### config.mk
export PLATFORM = ihp-sg13g2
export DESIGN_NAME = prog_loader
export DESIGN_NICKNAME = d
export VERILOG_FILES = /design/src/rtl/prog_loader.sv
export SDC_FILE = /design/constraint.sdc
export NUM_CORES = 1
export LEC_CHECK = 0
export BUFFER_PORTS_ARGS = -buffer_cell sg13g2_buf_2
export CELL_PAD_IN_SITES_DETAIL_PLACEMENT = 1
export CELL_PAD_IN_SITES_GLOBAL_PLACEMENT = 2
export CORE_MARGIN = 20
export CORE_UTILIZATION = 33
export DETAILED_ROUTE_END_ITERATION = 6
export GPL_ROUTABILITY_DRIVEN = 0
export PLACE_DENSITY_LB_ADDON = 0.05
export SLEW_MARGIN = 20
export SYNTH_ARGS = -nofsm -noshare
export SYNTH_HDL_FRONTEND = slang
export SYNTH_SLANG_ARGS = --single-unit
export TNS_END_PERCENT = 100
### constraint.sdc
create_clock -name clk -period 1.3 [get_ports clk]
set_input_delay 0.13 -clock clk [delete_from_list [all_inputs] [get_ports clk]]
set_output_delay 0.13 -clock clk [all_outputs]
set_load 0.01 [all_outputs]
### src/rtl/prog_loader.sv
// Boot loader: streams a length-prefixed, little-endian word image into mproc memory while holding mproc in reset.
// Writes land one cycle after each word's high byte (>=3 cycles/word); byte_ready drops in WRITE/RUN/ERR to stall the source.
module prog_loader #(
  parameter int ADDR_W = 7,
  parameter int DATA_W = 16,
  parameter int DEPTH  = 128
) (
  input  logic              clk,
  input  logic              reset,
  input  logic              byte_valid,
  input  logic [7:0]        byte_data,
  output logic              byte_ready,
  input  logic              reload,
  input  logic [ADDR_W-1:0] cpu_addr,
  output logic [ADDR_W-1:0] mem_addr,
  output logic [DATA_W-1:0] mem_wdata,
  output logic              mem_we,
  output logic              cpu_reset,
  output logic              done,
  output logic              err
);

  typedef enum logic [2:0] {
    LEN_LO, LEN_HI, DAT_LO, DAT_HI, WRITE, RUN, ERR
  } state_t;

  localparam logic [15:0] MAX_LEN = 16'(DEPTH);

  state_t              state, state_nxt;
  logic [15:0]         len, len_nxt;
  logic [ADDR_W-1:0]   cnt, cnt_nxt;
  logic [DATA_W-1:0]   word, word_nxt;

  logic                xfer;
  logic [15:0]         hdr;
  logic                last_word;

  assign xfer      = byte_valid & byte_ready;
  assign hdr       = {byte_data, len[7:0]};
  assign last_word = (16'(cnt) == len - 16'd1);

  always_ff @(posedge clk or posedge reset) begin
    if (reset) begin
      state <= LEN_LO;
      len   <= '0;
      cnt   <= '0;
      word  <= '0;
    end else begin
      state <= state_nxt;
      len   <= len_nxt;
      cnt   <= cnt_nxt;
      word  <= word_nxt;
    end
  end

  always_comb begin
    state_nxt  = state;
    len_nxt    = len;
    cnt_nxt    = cnt;
    word_nxt   = word;
    byte_ready = 1'b0;
    mem_we     = 1'b0;
    mem_addr   = cnt;
    mem_wdata  = '0;
    cpu_reset  = 1'b1;
    done       = 1'b0;
    err        = 1'b0;

    case (state)
      LEN_LO: begin
        byte_ready = 1'b1;
        if (xfer) begin
          len_nxt   = {len[15:8], byte_data};
          state_nxt = LEN_HI;
        end
      end
      LEN_HI: begin
        byte_ready = 1'b1;
        if (xfer) begin
          if (hdr == 16'd0 || hdr > MAX_LEN) begin
            state_nxt = ERR;
          end else begin
            len_nxt   = hdr;
            cnt_nxt   = '0;
            state_nxt = DAT_LO;
          end
        end
      end
      DAT_LO: begin
        byte_ready = 1'b1;
        if (xfer) begin
          word_nxt  = {word[DATA_W-1:8], byte_data};
          state_nxt = DAT_HI;
        end
      end
      DAT_HI: begin
        byte_ready = 1'b1;
        if (xfer) begin
          word_nxt  = {byte_data, word[7:0]};
          state_nxt = WRITE;
        end
      end
      WRITE: begin
        mem_we    = 1'b1;
        mem_wdata = word;
        // cnt stops at len-1, so it never exceeds DEPTH-1 and cannot wrap
        if (last_word) begin
          state_nxt = RUN;
        end else begin
          cnt_nxt   = cnt + 1'b1;
          state_nxt = DAT_LO;
        end
      end
      RUN: begin
        cpu_reset = 1'b0;
        done      = 1'b1;
        mem_addr  = cpu_addr;
        if (reload) begin
          len_nxt   = '0;
          cnt_nxt   = '0;
          state_nxt = LEN_LO;
        end
      end
      ERR: begin
        err = 1'b1;
        if (reload) begin
          len_nxt   = '0;
          cnt_nxt   = '0;
          state_nxt = LEN_LO;
        end
      end
      default: state_nxt = LEN_LO;
    endcase
  end

endmodule

==> results of run 1 <==
-- synth_stat cells (8+ instances only) --
cell	n	area share, %
and2_1	28	5.7
nand2_1	29	4.7
o21ai_1	34	6.9
nor4_1	10	2.4
nand2b_1	10	2.0
dfrbpq_1	42	46
inv_1	10	1.2
nor2b_1	10	2.0
a21oi_1	11	2.2
mux2_1	27	11
nor2_1	13	2.1
buf_1	8	1.3
-- worst paths after layout --
path | startpoint | end | slack [ns] | cells after the start
max | len[4]$_DFFE_PP0P_ | cnt[6]$_DFFE_PP0P_ | -0.16 | 9
min | byte_valid | state[2]$_DFFE_PP0P_ | 0.16 | 3
max reg2reg | len[4]$_DFFE_PP0P_ | cnt[6]$_DFFE_PP0P_ | -0.16 | 9
min reg2reg | word[12]$_DFFE_PP0P_ | word[12]$_DFFE_PP0P_ | 0.32 | 1
max in group asynchronous | reset | len[12]$_DFFE_PP0P_ | 0.66 | 4
min in group asynchronous | reset | word[3]$_DFFE_PP0P_ | 0.22 | 2
-- final cells by class --
cell class                      count  area share [%]
Clock buffer                        9            2.22
Timing Repair Buffer              146            21.3
Clock inverter                      6           0.555
Inverter                           10            1.02
Sequential cell                    42            35.3
Multi-Input combinational cell    213            39.6
-- through the flow --
stage	power (mW)	setup TNS [ns]	worst slack, ns
floorplan	3.78	0	0.0432
global placement	4.56	-2.11	-0.200
finish	5.35	-1.41	-0.160
CTS	5.24	-1.21	-0.156
detailed placement	4.59	-1.94	-0.208
global route	5.71	-3.37	-0.293
-- registers in the layout (all words and copies together) (netlist names) --
register	count
state	3
len	16
cnt	7
word	16
-- power groups by stage --
stage          clock, mW  sequential (mW)  combinational, mW
2_1_floorplan          0             2.47               1.31
3_3_place_gp           0             2.52               2.04
3_5_place_dp           0             2.53               2.06
4_1_cts            0.596             2.52               2.12
5_1_grt            0.655             2.56               2.49
6_report           0.582             2.52               2.24
-- timing repair --
item,CTS,global route
setup endpoints to repair,42,39
pin swaps,10,27
setup buffers,9,9
gates resized for setup,16,22
-- critical path, cell delays in order (launching register included) --
cell	delay, ns
dfrbpq_2	0.19
buf_2	0.08
xnor2_1	0.15
nand2b_1	0.12
o21ai_1	0.06
a221oi_1	0.24
o21ai_1	0.18
buf_2	0.12
or4_1	0.16
o21ai_1	0.04
-- logic make-up after synthesis --
kind of cell | count (synthesis) | synth area share [%]
and+or+nand+nor | 134 | 27.6
DFF | 42 | 45.9
xor gates and xnor gates | 5 | 1.62
buffers and inverters | 24 | 4.21
AOI/OAI and AO/OA | 47 | 9.75
muxes | 27 | 10.9
-- per-layer routing --
layer   GRT usage (%)  part of all wire (%)  up-vias  wire length (µm)
Metal1              -                     -     1289                 -
Metal2           15.4                    55     1092              5980
Metal3           9.82                    44       22              4780
Metal4              0                  0.96        0               104
Metal5              0                     0        -                 0
==> results.sh, run 1 <==
export IMPL_start_kind="register"
export IMPL_status="finished, violations left"
export IMPL_setup_violations_final=18
export IMPL_synthesis_area_mm2=0.00448
export IMPL_clkSinkCount=42
export IMPL_hold_viol_final=0
export IMPL_syn_inst=279
export IMPL_p_int_mw=3.74
export IMPL_nets=441
export IMPL_arrival_ns=1.57
export IMPL_ir_worst_vdd_uv=10700
export IMPL_n_antenna_cell=0
export IMPL_die_h_um=157
export IMPL_crit_required_ns=1.41
export IMPL_rows=30
export IMPL_hold_slack_ns=0.156
export IMPL_drtIter0Drc=132
export IMPL_ant_nets=0
export IMPL_clk_pin_slew_ns=0.05
export IMPL_fin_ws_ns=-0.160
export IMPL_grt_usage_pct=6.15
export IMPL_syn_avg_cell_area_um2=16.1
export IMPL_power_switching_fraction_pct=30.0
export IMPL_pwr_share_comb_pct=42.0
export IMPL_dp_cells=395
export IMPL_final_cell_count_no_fill=426
export IMPL_firstDrtPassIters=4
export IMPL_die_area_mm2=0.0245
export IMPL_die_w_um=157
export IMPL_ys_types=34
export IMPL_final_cell_mix="buf_1, buf_2, o21ai_1"
export IMPL_leakagePower_nw=448
export IMPL_clk_latency_ns=0.23
export IMPL_drv_cap=0
export IMPL_final_common_cell="buf_1"
export IMPL_cts_tree="done"
export IMPL_skew_ns=0.00488
export IMPL_endpoint_kind="register"
export IMPL_multi_input_area_mm2=0.00233
export IMPL_wire_per_inst_um=25.5
export IMPL_clkPwrFrac_pct=10.9
export IMPL_wirelength_um=10900
export IMPL_h_tree_depth=3
export IMPL_core_area_mm2=0.0132
export IMPL_grt_max_degree=9
export IMPL_via_count=2403
export IMPL_synth_warnings=1
export IMPL_seqCellArea_mm2=0.00208
export IMPL_fmax_mhz=685
export IMPL_period_share_pct=112
export IMPL_cts_buffer_depth=2
export IMPL_start_util_pct=34.0
export IMPL_worstPathMaxFanout=4
export IMPL_min_path_type="in -> reg"
export IMPL_slew_headroom_pct=89.6
export IMPL_tapCellCount=0
export IMPL_crit_type="reg -> reg"
export IMPL_drc=0
export IMPL_final_layout_size_suffix_gt1_share_pct=26.3
export IMPL_seq_area_frac_synth_pct=45.9
export IMPL_grt_pass1_wl_um=16800
export IMPL_period_needed_ns=1.46
export IMPL_ys_flop_type="dfrbpq_1"
export IMPL_power_frac_seq_pct=47.1
export IMPL_viasPerCell=5.64
export IMPL_power_density_mw_per_mm2=909
export IMPL_yosys_register_bits=42
export IMPL_violations="setup timing"
export IMPL_utilization_pct=44.7
export IMPL_ctsHoldBuffers=0
export IMPL_syn_nets=298
export IMPL_post_dp_cell_area_mm2=0.00545
export IMPL_syn_to_final_growth_pct=31.3
export IMPL_overflow=0
export IMPL_rsz0062_at_grt="yes"
export IMPL_dp_hpwl_um=8450
export IMPL_fillers=945
export IMPL_antenna_found_initial=0
export IMPL_worst_pin_slew_ns=0.260
export IMPL_slew_viol_final=0
export IMPL_io_buffers=46
export IMPL_drv_fanout=0
export IMPL_fin_area_mm2=0.00589
export IMPL_clockRootBuffer="buf_4"
export IMPL_power_switching_mw=1.60
export IMPL_grt_pass1_vias=2595
export IMPL_pin_count=47
export IMPL_cts_buffers=9
No activity file was read; power rests on OpenSTA's default activity.
==> run 2, diff against run 1 <==
- SKIP_CTS_REPAIR_TIMING: unset -> 1
==> run 2 against run 1 <==
Effect of this change: the run still ends with setup timing unresolved; flip-flop and latch count is the same; combinational power barely moved; core utilization down 0.21 points; cell area fell by 0.46%; critical path depth is the same; critical path type unchanged; critical endpoint unchanged; largest cell class unchanged.
==> results.sh, run 2 (synthesized netlist as in run 1, its figures left out) <==
export IMPL_finalSetupTns_ns=-1.23
export IMPL_status="finished, violations left"
export IMPL_total_power_mw=5.32
export IMPL_period_share_pct=115
export IMPL_grt_usage_pct=6.08
export IMPL_final_cell_mix="buf_1, buf_2, o21ai_1"
export IMPL_clk_pin_slew_ns=0.05
export IMPL_drc=0
export IMPL_ir_worst_vdd_uv=10100
export IMPL_ant_nets=0
export IMPL_final_layout_size_suffix_gt1_share_pct=23.9
export IMPL_core_area_mm2=0.0132
export IMPL_pin_count=47
export IMPL_leakagePower_nw=451
export IMPL_min_path_type="in -> reg"
export IMPL_endpoint_kind="register"
export IMPL_drv_cap=0
export IMPL_violations="setup timing"
export IMPL_slew_headroom_pct=89.7
export IMPL_wirelength_um=10700
export IMPL_slew_viol_final=0
export IMPL_grt_busiest_layer="Metal2"
export IMPL_grt_pass1_vias=2549
export IMPL_final_common_cell="buf_1"
export IMPL_crit_required_ns=1.41
export IMPL_cts_buffers=9
export IMPL_viasPerCell=5.60
export IMPL_nets=441
export IMPL_via_count=2386
export IMPL_h_tree_depth=3
export IMPL_crit_type="reg -> reg"
export IMPL_die_h_um=157
export IMPL_clockRootBuffer="buf_4"
export IMPL_skew_ns=0.00633
export IMPL_io_buffers=46
export IMPL_period_needed_ns=1.49
export IMPL_syn_to_final_growth_pct=30.7
export IMPL_grtUsagemetal2_pct=15.2
export IMPL_n_antenna_cell=0
export IMPL_dp_cells=395
export IMPL_hold_viol_final=0
export IMPL_fin_ws_ns=-0.189
export IMPL_use_metal3_pct=9.77
export IMPL_clk_latency_ns=0.23
export IMPL_grt_max_degree=9
export IMPL_clkSinkCount=42
export IMPL_setup_violations_final=9
export IMPL_dp_hpwl_um=8450
export IMPL_worst_pin_slew_ns=0.258
export IMPL_final_cell_count_no_fill=426
export IMPL_arrival_ns=1.60
export IMPL_tapCellCount=0
export IMPL_utilization_pct=44.5
export IMPL_die_w_um=157
export IMPL_start_kind="register"
export IMPL_drtIter0Drc=120
export IMPL_cts_buffer_depth=2
export IMPL_overflow=0
export IMPL_drv_fanout=0
export IMPL_start_util_pct=34.0
export IMPL_rows=30
export IMPL_worstPathMaxFanout=4
export IMPL_top_regs="len x16, word x16, cnt x7"
export IMPL_fmax_mhz=671
export IMPL_use_metal4_pct=0
export IMPL_post_dp_cell_area_mm2=0.00545
export IMPL_fin_area_mm2=0.00586
export IMPL_firstDrtPassIters=4
export IMPL_wire_per_inst_um=25.2
export IMPL_die_area_mm2=0.0245
export IMPL_antenna_found_initial=0
export IMPL_power_density_mw_per_mm2=908
export IMPL_cts_tree="done"
export IMPL_grt_pass1_wl_um=16600
export IMPL_rsz0062_at_grt="yes"
[run 2: cell types whose count changed in the layout (fill, tap and decap cells not counted)]
cell,change
nand2_1,+1
dfrbpq_1,+1
nor3_2,-1
a21oi_2,-2
a21oi_1,+2
buf_1,+4
buf_2,-5
nand2_2,-1
dfrbpq_2,-1
nor4_1,+1
nor3_1,+1
nor4_2,-1
buf_8,+1
[run 2: path summary, 6_finish.rpt]
path / start / end / slack [ns] / cells past startpoint
max: len[4]$_DFFE_PP0P_ / cnt[6]$_DFFE_PP0P_ / -0.19 / 9
min: byte_valid / state[2]$_DFFE_PP0P_ / 0.15 / 3
max reg2reg: len[4]$_DFFE_PP0P_ / cnt[6]$_DFFE_PP0P_ / -0.19 / 9
min reg2reg: word[12]$_DFFE_PP0P_ / word[12]$_DFFE_PP0P_ / 0.32 / 1
max in group asynchronous: reset / len[14]$_DFFE_PP0P_ / 0.66 / 4
min in group asynchronous: reset / word[11]$_DFFE_PP0P_ / 0.22 / 2
[run 2: routing by layer]
layer	vias up	routed length (µm)	part of all wire, %
Metal5	-	0	0
Metal4	0	84	0.78
Metal3	19	4690	44
Metal2	1077	5970	56
Metal1	1290	-	-
[run 2: final cells by class]
class                           count  area, µm²
Clock buffer                        9        131
Clock inverter                      6       32.7
Fill cell                         941       7310
Inverter                           10       59.9
Multi-Input combinational cell    213       2300
Sequential cell                    42       2070
Timing Repair Buffer              146       1260
[run 2: critical path, stage by stage (launching register included)]
cell and delay, ns:
dfrbpq_2 0.21, buf_8 0.07, xnor2_1 0.15, nand2b_1 0.12
o21ai_1 0.06, a221oi_1 0.24, o21ai_1 0.17, buf_1 0.12
or4_1 0.19, o21ai_1 0.04
[run 2: where the power goes]
group | switching (mW) | internal, mW
combinational | 1.06 | 1.14
sequential | 0.202 | 2.33
clock | 0.311 | 0.268
total | 1.58 | 3.74
[run 2: through the flow]
step           setup WS (ns)  hold WS, ns
2_1_floorplan         0.0432        0.235
3_3_place_gp          -0.200        0.263
3_5_place_dp          -0.208        0.269
4_1_cts               -0.281        0.129
5_1_grt               -0.313        0.149
6_report              -0.189        0.147
==> run 3, diff against run 2 <==
- CORE_UTILIZATION: 33 -> 37
- clock period: 1.3 -> 1.4 ns (I/O delays scaled with it)
==> run 3 against run 2 <==
Effect of this change: the run still ends with setup timing unresolved; clock-buffer cell count did not move; non-clock buffer count down 31; via count shrank 5.3%; critical path depth unchanged; flip-flop and latch count did not move; routed wire length fell by 5.5%; worst hold slack lost 0.038 ns; core utilization rose by 3.6 points; critical path type unchanged; largest power group unchanged; highest routed layer unchanged.
==> results.sh, run 3 (synthesized netlist as in run 1, its figures left out) <==
export IMPL_multi_input_area_mm2=0.00232
export IMPL_die_h_um=150
export IMPL_power_frac_seq_pct=49.3
export IMPL_drv_fanout=0
export IMPL_fillers=827
export IMPL_clk_latency_ns=0.23
export IMPL_crit_chain="buf_8, or3_2, nand3_1, o21ai_1, a221oi_1, o21ai_1, buf_1, or4_1, o21ai_1"
export IMPL_grt_pass1_vias=2465
export IMPL_start_kind="register"
export IMPL_p_int_mw=3.35
export IMPL_slew_viol_final=0
export IMPL_fin_ws_ns=-0.00731
export IMPL_dp_hpwl_um=8010
export IMPL_arrival_ns=1.51
export IMPL_drc=0
export IMPL_setup_violations_final=3
export IMPL_pin_count=47
export IMPL_clkPwrFrac_pct=11.1
export IMPL_overflow=0
export IMPL_worstPathMaxFanout=5
export IMPL_rows=28
export IMPL_fin_area_mm2=0.00559
export IMPL_status="finished, violations left"
export IMPL_period_needed_ns=1.41
export IMPL_top_regs="len x16, word x16, cnt x7"
export IMPL_cts_tree="done"
export IMPL_antenna_found_initial=0
export IMPL_fmax_mhz=711
export IMPL_critical_path_max_stage_delay_ns=0.25
export IMPL_worst_pin_slew_ns=0.272
export IMPL_power_switching_fraction_pct=30.1
export IMPL_n_antenna_cell=0
export IMPL_min_path_type="in -> reg"
export IMPL_clkSinkCount=42
export IMPL_viasPerCell=5.72
export IMPL_critPathSlowestCell="a221oi_1"
export IMPL_grt_usage_pct=6.21
export IMPL_leakagePower_nw=371
export IMPL_tapCellCount=0
export IMPL_slew_headroom_pct=89.1
export IMPL_total_power_mw=4.80
export IMPL_skew_ns=0.00369
export IMPL_final_layout_size_suffix_gt1_share_pct=26.1
export IMPL_violations="setup timing"
export IMPL_cts_buffer_depth=2
export IMPL_crit_type="reg -> reg"
export IMPL_grt_max_degree=9
export IMPL_crit_required_ns=1.50
export IMPL_syn_to_final_growth_pct=24.7
export IMPL_io_buffers=46
export IMPL_h_tree_depth=3
export IMPL_utilization_pct=48.1
export IMPL_cts_buffers=9
export IMPL_drv_cap=0
export IMPL_ir_worst_vdd_uv=11600
export IMPL_finalSetupTns_ns=-0.00894
export IMPL_ant_nets=0
export IMPL_wirelength_um=10100
export IMPL_nets=410
export IMPL_die_w_um=150
export IMPL_period_share_pct=101
export IMPL_power_switching_mw=1.44
export IMPL_clockRootBuffer="buf_4"
export IMPL_firstDrtPassIters=4
export IMPL_hold_viol_final=0
export IMPL_power_density_mw_per_mm2=858
export IMPL_final_cell_mix="buf_2, buf_1, o21ai_1"
export IMPL_core_area_mm2=0.0116
export IMPL_clk_pin_slew_ns=0.05
export IMPL_grt_pass1_wl_um=15600
export IMPL_via_count=2260
export IMPL_die_area_mm2=0.0225
export IMPL_start_util_pct=38.5
export IMPL_endpoint_kind="register"
export IMPL_rsz0062_at_grt="yes"
export IMPL_final_common_cell="buf_2"
export IMPL_wire_per_inst_um=25.7
export IMPL_post_dp_cell_area_mm2=0.00521
export IMPL_crit_top_cell="o21ai_1"
export IMPL_pwr_share_comb_pct=39.5
export IMPL_seqCellArea_mm2=0.00207
export IMPL_drtIter0Drc=129
## run 3: cell count changes in the layout (fill, tap and decap cells not counted), sizes merged
cell | before | now
buf | 155 | 124
## run 3: worst paths after layout
check                               startpoint                    to  slack (ns)  cells after the start
hold / removal                    byte_data[7]    len[7]$_DFFE_PP0P_        0.11                      3
setup / recovery            len[2]$_DFFE_PP0P_    cnt[6]$_DFFE_PP0P_      -0.007                      9
max in group asynchronous                reset    cnt[3]$_DFFE_PP0P_        0.78                      4
setup reg to reg            len[2]$_DFFE_PP0P_    cnt[6]$_DFFE_PP0P_      -0.007                      9
min in group asynchronous                reset  word[12]$_DFFE_PP0P_        0.13                      2
hold reg to reg            len[12]$_DFFE_PP0P_   len[12]$_DFFE_PP0P_        0.29                      1
## run 3: through the flow
step / cells / hold WS, ns / setup WS [ns]
floorplan: 279 / 0.245 / 0.143
global placement: 369 / 0.264 / -0.0382
detailed placement: 369 / 0.268 / -0.0799
CTS: 384 / 0.0988 / -0.102
global route: 395 / 0.0996 / -0.110
finish: 395 / 0.108 / -0.00731
## run 3: final cells by class
type	count	area share, %
flip-flops and latches	42	37.1
repair buffers	115	17.6
clock buffers	9	2.34
inverters	10	1.01
clock inverters	6	0.584
multi-input cells	213	41.4
## run 3: metal layers
| layer | GRT usage [%] | vias to the layer above | routed length (µm) |
|---|---|---|---|
| Metal2 | 15.6 | 1018 | 5710 |
| Metal5 | 0 | - | 0 |
| Metal3 | 9.91 | 14 | 4390 |
| Metal1 | - | 1228 | - |
| Metal4 | 0 | 0 | 42 |
## run 3: power groups by stage
stage                     clock network (mW)  logic (mW)  registers (mW)
after floorplan                            0        1.22            2.30
after global placement                     0        1.72            2.37
after detailed placement                   0        1.75            2.37
after CTS                              0.551        1.75            2.35
after global routing                   0.591        2.08            2.41
final                                  0.534        1.90            2.37
## run 3: critical path, delay by kind of cell, from the launching register on
family / cells / cell delay, ns
compound gates: 4 / 0.48
simple gates: 3 / 0.42
flops: 1 / 0.20
buf+inv: 2 / 0.19
